[config.mk]
export PLATFORM = asap7
export DESIGN_NAME = sha3_padder
export DESIGN_NICKNAME = d
export VERILOG_FILES = /design/src/rtl/sha3_pkg.sv /design/src/rtl/sha3_pad_word.sv /design/src/rtl/sha3_padder.sv
export SDC_FILE = /design/constraint.sdc
export NUM_CORES = 1
export LEC_CHECK = 0
export BUFFER_PORTS_ARGS = -buffer_cell BUFx3_ASAP7_75t_R
export CORE_ASPECT_RATIO = 1.2
export CORE_UTILIZATION = 50
export CORNER = TC
export DETAILED_ROUTE_END_ITERATION = 10
export GPL_ROUTABILITY_DRIVEN = 1
export GPL_TIMING_DRIVEN = 0
export PLACE_DENSITY = 0.79
export SETUP_SLACK_MARGIN = 15.0
export SKIP_LAST_GASP = 1
export SYNTH_ARGS = -nofsm -noshare
export SYNTH_HDL_FRONTEND = slang
export SYNTH_SLANG_ARGS = --single-unit
[constraint.sdc]
# times in ps, capacitances in fF
create_clock -name clk -period 257 [get_ports clk]
set_clock_uncertainty 10 [all_clocks]
set_input_delay 25.7 -clock clk [delete_from_list [all_inputs] [get_ports clk]]
set_output_delay 25.7 -clock clk [all_outputs]
set_load 2 [all_outputs]
[src/rtl/sha3_pkg.sv]
// Shared constants and state encoding for the SHA-3 rate-block padder.
// Rate is 576 bits (18 x 32-bit words), i.e. the SHA3-512 rate.
package sha3_pkg;

  localparam int unsigned WORD_W     = 32;
  localparam int unsigned RATE_WORDS = 18;
  localparam int unsigned RATE_W     = 576;

  localparam logic [7:0] PAD_START = 8'h01;
  localparam logic [7:0] PAD_END   = 8'h80;

  localparam logic [4:0] LAST_CNT = 5'(RATE_WORDS);

  typedef enum logic [1:0] {
    ACCEPT,
    PAD,
    FULL
  } state_e;

endpackage

[src/rtl/sha3_pad_word.sv]
// Builds the final message word: keeps the valid leading bytes and places the
// 0x01 domain/pad byte directly after them, zeroing the rest.
module sha3_pad_word
  import sha3_pkg::*;
(
  input  logic [WORD_W-1:0] in,
  input  logic [1:0]        byte_num,
  output logic [WORD_W-1:0] out
);

  always_comb begin
    out = '0;
    unique case (byte_num)
      2'd0: out = {PAD_START, 24'h00_0000};
      2'd1: out = {in[31:24], PAD_START, 16'h0000};
      2'd2: out = {in[31:16], PAD_START, 8'h00};
      2'd3: out = {in[31:8], PAD_START};
      default: out = '0;
    endcase
  end

endmodule

[src/rtl/sha3_padder.sv]
// Collects 32-bit message words into 576-bit rate blocks, appends SHA-3
// padding on the final word and hands each block to the permutation.
module sha3_padder
  import sha3_pkg::*;
(
  input  logic              clk,
  input  logic              reset,
  input  logic [WORD_W-1:0] in,
  input  logic              in_ready,
  input  logic              is_last,
  input  logic [1:0]        byte_num,
  input  logic              f_ack,
  output logic              buffer_full,
  output logic [RATE_W-1:0] out,
  output logic              out_ready,
  output logic              out_last
);

  state_e            state;
  logic [4:0]        word_cnt;
  logic [4:0]        cnt_inc;
  logic              at_end;
  logic [WORD_W-1:0] pad_word;
  logic [WORD_W-1:0] last_word;
  logic [WORD_W-1:0] zero_word;

  sha3_pad_word u_pad_word (
    .in       (in),
    .byte_num (byte_num),
    .out      (pad_word)
  );

  // at_end marks the word about to land in slot 17; a final block gets
  // the closing 0x80 bit ORed into exactly that word.
  always_comb begin
    cnt_inc   = word_cnt + 5'd1;
    at_end    = (cnt_inc == LAST_CNT);
    last_word = at_end ? (pad_word | {24'h00_0000, PAD_END}) : pad_word;
    zero_word = at_end ? {24'h00_0000, PAD_END} : '0;
  end

  always_ff @(posedge clk) begin
    if (reset) begin
      state       <= ACCEPT;
      word_cnt    <= '0;
      out         <= '0;
      out_ready   <= 1'b0;
      out_last    <= 1'b0;
      buffer_full <= 1'b0;
    end else begin
      unique case (state)
        ACCEPT: begin
          if (in_ready && !buffer_full) begin
            word_cnt <= cnt_inc;
            if (is_last) begin
              out         <= {out[RATE_W-WORD_W-1:0], last_word};
              buffer_full <= 1'b1;
              if (at_end) begin
                state     <= FULL;
                out_ready <= 1'b1;
                out_last  <= 1'b1;
              end else begin
                state <= PAD;
              end
            end else begin
              out <= {out[RATE_W-WORD_W-1:0], in};
              if (at_end) begin
                state       <= FULL;
                out_ready   <= 1'b1;
                out_last    <= 1'b0;
                buffer_full <= 1'b1;
              end
            end
          end
        end
        PAD: begin
          out      <= {out[RATE_W-WORD_W-1:0], zero_word};
          word_cnt <= cnt_inc;
          if (at_end) begin
            state     <= FULL;
            out_ready <= 1'b1;
            out_last  <= 1'b1;
          end
        end
        FULL: begin
          if (f_ack) begin
            state       <= ACCEPT;
            word_cnt    <= '0;
            out_ready   <= 1'b0;
            out_last    <= 1'b0;
            buffer_full <= 1'b0;
          end
        end
        default: begin
          state       <= ACCEPT;
          word_cnt    <= '0;
          out_ready   <= 1'b0;
          out_last    <= 1'b0;
          buffer_full <= 1'b0;
        end
      endcase
    end
  end

endmodule

==> impl_metrics.ini, run 1 <==
[floorplanning]
core_area_um2 = 673.6
io_pins = 618
fp.dieH_um = 30.55
fp-row-count = 105
die-area_um2 = 787.9
die_w_um = 25.79
start_util_pct = 50.42

[clock_tree]
cts_buffer_depth = 3
cts_buffers = 29
cts_htree_levels = 1
clkTransAtPathRegs_ps = 22
clkSinkCount = 586
cts_root_buffer = BUFx8
cts_tree = done
insertion_delay_ps = 103

[placed_design]
placed_area_um2 = 403.4
detailed_place_hpwl_um = 7748
place_congestion = 0.6354
port_buffers = 615

[grt]
grt_max_degree = 28
grt_pass1_wl_um = 14240
gr-max-usage-layer = M3
grt_pass1_vias = 24740
grt_overflow_total = 0
grtUsagem2_pct = 29.24
m4_usage_pct = 7.047
grtUsagem3_pct = 30.05
gr-usage-all-layers_pct = 14.34

[worst_setup_path]
crit_cells = 7
cp_num_buf_inv = 3
worstPathCellList = AND2x2 -> BUFx3 -> OAI21x1 -> BUFx4f -> BUFx2 -> OR3x1 -> AOI21x1
worst-setup-path-type = register to register
worstPathMaxFanout = 10
endpoint = out[22]
r2r-start = buffer_full
slowest_stage = DFFHQNx1
cp-start-kind = register
slowest_delay_ps = 56
arrival_ps = 360
ff2ff_path_depth = 7
crit_family = buffers and inverters
critPathLaunch = buffer_full
reg2reg_setup_slack_ps = -24
cp-end-kind = register
r2r-end = out[22]
cp_data_required_time_ps = 336

[yosys]
synthCells = 2592
synth_area_um2 = 339.7
synth_nets = 2631
yosysWarnings = 1
ys_ff_latch = 586
synth.avg_cell_area_um2 = 0.1310
synth-seq-area-share_pct = 50.31
synth.distinct_cells = 28

[finish]
fin_area_um2 = 432.0
drive_above_1_share_pct = 48.42
final_util_pct = 64.13
num-nets-final = 3434
antenna_cells = 0
syn2layout_area_growth_pct = 27.18

[timing]
worst_pin_slew_ps = 82.26
setup_ws_ps = -24.26
relSlewSlack_pct = 74.29
setup_viol = 573
period_needed_ps = 281.3
min_period_over_period_pct = 109.4
max_freq_mhz = 3555
maxSlewViolCount = 0
hold_viol_final = 0
fin_tns_setup_ps = -7570
rsz0062_at_grt = yes

[pwr]
leakage_nw = 408.2
p_per_area_mw_per_mm2 = 16550
peakVddDrop_v = 0.006998

[drt]
drtPass1Iterations = 4
drt_iter0_drc = 718
vias = 26600
drc = 0
ant_nets = 0
wl_per_cell_um = 2.711
viasPerCell = 7.336
wl_um = 9829

[worst_hold_path]
worstHoldPathType = primary input to register

[run]
drv_cap = 0

[run_status]
status = finished with violations
violations = setup timing
final cells by class:
cell class | instances | area [um^2]
plain buffers | 194 | 22.73
repair buffers | 772 | 65.87
inverters | 596 | 26.11
well taps | 210 | 6.124
multi-input cells | 1216 | 126.6
fillers | 3021 | 241.6
flip-flops and latches | 586 | 170.9
clock inverters | 11 | 1.575
clock buffers | 41 | 12.01
cell usage after synthesis:
library cell	count	area share, %
AND2x2	22	0.57
AND4x1	3	0.090
OR3x1	10	0.26
BUFx2	124	2.7
AND3x1	11	0.28
AOI22x1	1	0.043
AND5x1	1	0.034
AO32x1	9	0.31
BUFx3	6	0.15
AO22x1	10	0.39
INVx1	595	7.7
BUFx12f	6	0.46
BUFx4f	42	1.4
OA21x2	16	0.48
INVx3	1	0.021
NAND2x1	555	14
AO211x2	1	0.069
AOI21x1	9	0.31
XNOR2x2	1	0.047
OA211x2	550	19
BUFx6f	16	0.69
OR2x2	3	0.077
AOI211x1	1	0.052
DFFHQNx1	586	50
OR4x1	1	0.030
OAI21x1	4	0.14
OA31x2	1	0.064
AO21x1	7	0.18
tightest hold or removal path: cells and delay by family:
family	cells	cell delay [ps]
AOI/OAI and AO/OA	1	25
and+or+nand+nor	2	54
buffers and inverters	2	33
layout by cell type (no fill, tap or decap), types with 2 or more instances in the layout:
cell type / count
BUFx24: 3
AOI21x1: 9
NAND2x1: 515
OAI21x1: 4
OA21x2: 16
AO21x1: 7
BUFx2: 233
BUFx4f: 3
AND3x1: 11
DFFHQNx1: 585
BUFx6f: 40
OR2x2: 3
BUFx16f: 26
AO22x1: 10
INVx3: 7
AO32x1: 9
INVx1: 595
NAND2x2: 40
OR3x1: 10
BUFx10: 9
AND4x1: 3
BUFx8: 3
BUFx12f: 29
AND2x2: 22
BUFx3: 661
CKINVDCx5p33: 2
OA211x2: 550
sequential cells by signal (all words and copies together) (netlist names):
name / count
out: 576
word_cnt: 5
state: 2
buffer_full: 1
out_last: 1
out_ready: 1
cells by family after synthesis:
kind of cell    share of synthesized area [%]
simple gates                            15.63
compound gates                          20.92
buf+inv                                 13.09
flops                                   50.31
xor+xnor                              0.04722
per-layer routing:
| metal | wire length [um] | share of wire (%) |
|---|---|---|
| M6 | 0 | 0 |
| M2 | 3163 | 32 |
| M5 | 427 | 4.3 |
| M7 | 0 | 0 |
| M3 | 4742 | 48 |
| M4 | 1495 | 15 |
what timing repair did:
item,in CTS,in global routing
setup endpoints to repair,812,1088
setup buffers,5,2
endpoints found under the hold margin,42,0
pin swaps,0,1
gates resized for setup,35,37
hold buffers,146,0
cloned,0,4
worst min path at each step:
| stage | start | to | slack [ps] | cells after the start |
|---|---|---|---|---|
| after detailed placement | in[6] | out[6] | 38 | 2 |
| after global routing | in_ready | out[4] | 1 | 5 |
| after global placement | in[5] | out[5] | 38 | 2 |
| final | in_ready | out[3] | 9 | 5 |
| after floorplan | in[1] | out[1] | 23 | 1 |
| after CTS | in[21] | out[21] | 0.4 | 8 |
power by group:
group / internal (mW) / switching [mW] / leakage [nW] / total (mW)
Clock: 1.02 / 0.942 / 20.1 / 1.96
Combinational: 0.926 / 0.958 / 256 / 1.88
Sequential: 3.09 / 0.211 / 132 / 3.30
metrics by stage:
stage	worst slack, ps	instances	total power, mW	hold slack [ps]
6_report	-24.26	3626	7.150	9.131
5_1_grt	-33.43	3626	7.300	1.003
4_1_cts	-16.71	3620	7.108	0.4051
3_5_place_dp	-46.98	3417	5.185	38.41
3_3_place_gp	-43.12	3417	5.172	38.16
2_1_floorplan	-6.357	2592	4.534	22.66
No activity file was read; power rests on OpenSTA's default activity.
==> run 2, diff against run 1 <==
--- a/config.mk
+++ b/config.mk
@@ -13,6 +13,7 @@
 export GPL_ROUTABILITY_DRIVEN = 1
 export GPL_TIMING_DRIVEN = 0
 export PLACE_DENSITY = 0.79
+export RECOVER_POWER = 25
 export SETUP_SLACK_MARGIN = 15.0
 export SKIP_LAST_GASP = 1
 export SYNTH_ARGS = -nofsm -noshare
==> constraint.sdc (replaced) <==
# times in ps, capacitances in fF
create_clock -name clk -period 257 [get_ports clk]
set_clock_uncertainty 10 [all_clocks]
set_input_delay 51.4 -clock clk [delete_from_list [all_inputs] [get_ports clk]]
set_output_delay 51.4 -clock clk [all_outputs]
set_load 2 [all_outputs]
==> impl_metrics.ini, run 2 (same netlist as run 1, synthesis figures left out) <==
[run_status]
status = finished with violations
violations = setup timing

[timing]
hold_viol_final = 0
min_period_over_period_pct = 110.0
period_needed_ps = 282.7
worst_pin_slew_ps = 83.54
setup_ws_ps = -25.70
maxSlewViolCount = 0
max_freq_mhz = 3537
relSlewSlack_pct = 73.89
rsz0062_at_grt = yes
setup_viol = 1093

[run]
drv_cap = 0

[grt]
grt_pass1_wl_um = 14080
grt_max_degree = 28
grt_pass1_vias = 24510
gr-usage-all-layers_pct = 14.17
grt_overflow_total = 0

[worst_hold_path]
worstHoldPathType = primary input to register
hold_depth = 5
worstHoldEndpoint = out[4]
min_from = in[4]

[floorplanning]
fp-row-count = 105
start_util_pct = 50.42
io_pins = 618
die_w_um = 25.79
fp.dieH_um = 30.55
core_area_um2 = 673.6
die-area_um2 = 787.9

[clock_tree]
cts_tree = done
cts_buffer_depth = 3
cts_buffers = 29
cts_root_buffer = BUFx8
insertion_delay_ps = 103
clkSinkCount = 586
clkTransAtPathRegs_ps = 21
cts_htree_levels = 1

[worst_setup_path]
cp_data_required_time_ps = 337
r2r-end = out[22]
slowest_delay_ps = 57
cp-start-kind = register
cp_num_buf_inv = 3
ff2ff_path_depth = 7
slowest_stage = DFFHQNx1
reg2reg_setup_slack_ps = -26
worstPathCellList = AND2x2 -> BUFx3 -> OAI21x1 -> BUFx4f -> BUFx2 -> OR3x1 -> AOI21x1
crit_family = buffers and inverters
r2r-start = buffer_full
arrival_ps = 363
worst-setup-path-type = register to register
cp-end-kind = register
worstPathMaxFanout = 10

[pwr]
leakage_nw = 410.4
p_per_area_mw_per_mm2 = 16610
finalPower_mw = 7.163
peakVddDrop_v = 0.006995

[finish]
drive_above_1_share_pct = 48.21
antenna_cells = 0
layout_common_cells = BUFx3, INVx1, DFFHQNx1
top_regs = out (576), word_cnt (5), state (2)
largest_reg_flops = 576
stdcell_count = 3610
num-nets-final = 3418
regMostFlops = out
final_util_pct = 64.02
syn2layout_area_growth_pct = 26.95
layout_commonest_cell = BUFx3

[placed_design]
post-place-cells = 3417
port_buffers = 615
place_congestion = 0.6354
detailed_place_hpwl_um = 7748

[drt]
vias = 26500
drc = 0
wl_um = 9709
drt_iter0_drc = 575
viasPerCell = 7.341
drtPass1Iterations = 4
wl_per_cell_um = 2.689
ant_nets = 0
-- run 2: cell types whose count changed in the layout (fill, tap and decap cells not counted), sizes merged --
cell | previous run | this run
BUF | 1007 | 991
-- run 2: metrics by stage --
step	area, um^2	TNS, ps	worst slack [ps]	hold slack (ps)
global placement	403.4	-19106	-43.12	55.63
detailed placement	403.4	-20610	-46.98	57.25
floorplan	343.5	-2649	-6.357	48.36
CTS	428.3	-10285	-17.37	0.2523
global route	431.2	-22707	-35.26	0.1392
finish	431.2	-11682	-25.70	7.612
-- run 2: metal layers --
metal / GRT usage [%] / wire length [um]
M7: 0 / 0
M6: 0 / 4
M5: 3.427 / 409
M4: 6.886 / 1463
M3: 29.71 / 4683
M2: 29.00 / 3147
-- run 2: what timing repair did --
| action | CTS | global route |
|---|---|---|
| endpoints found under the hold margin | 33 | 3 |
| pin swaps | 1 | 1 |
| setup buffers | 45 | 3 |
| resized for setup | 45 | 28 |
| hold buffers | 87 | 3 |
| endpoints found under the setup margin | 1159 | 1162 |
| gates cloned | 1 | 2 |
-- run 2: area by class of cell --
type,count,area (um^2)
clock buffer,41,12.01
buffer,194,22.74
clock inverter,11,1.575
inverter,596,26.19
timing repair buffer,756,65.26
multi-input combinational,1216,126.4
tap,210,6.124
sequential,586,170.9
fill,3044,242.4
-- run 2: worst min-delay path: cells and delay by family --
kind	cells	cell delay [ps]
AOI/OAI and AO/OA	1	18
buffers and inverters	4	64
-- run 2: how the worst max path moves through the flow --
stage | start | to | slack (ps) | cells after the start
floorplan | state[0] | out[495] | -6 | 7
global placement | state[0] | out[558] | -43 | 5
detailed placement | state[0] | out[558] | -47 | 5
CTS | buffer_full | out[317] | -17 | 7
global route | buffer_full | out[405] | -35 | 7
finish | buffer_full | out[22] | -26 | 7
-- run 2: power by group --
| group | internal, mW | switching [mW] | total, mW | leakage [nW] |
|---|---|---|---|---|
| Combinational | 0.937 | 0.967 | 1.90 | 258 |
| Sequential | 3.09 | 0.201 | 3.30 | 132 |
| Clock | 1.02 | 0.944 | 1.96 | 20.1 |
| Total | 5.05 | 2.11 | 7.16 | 410 |
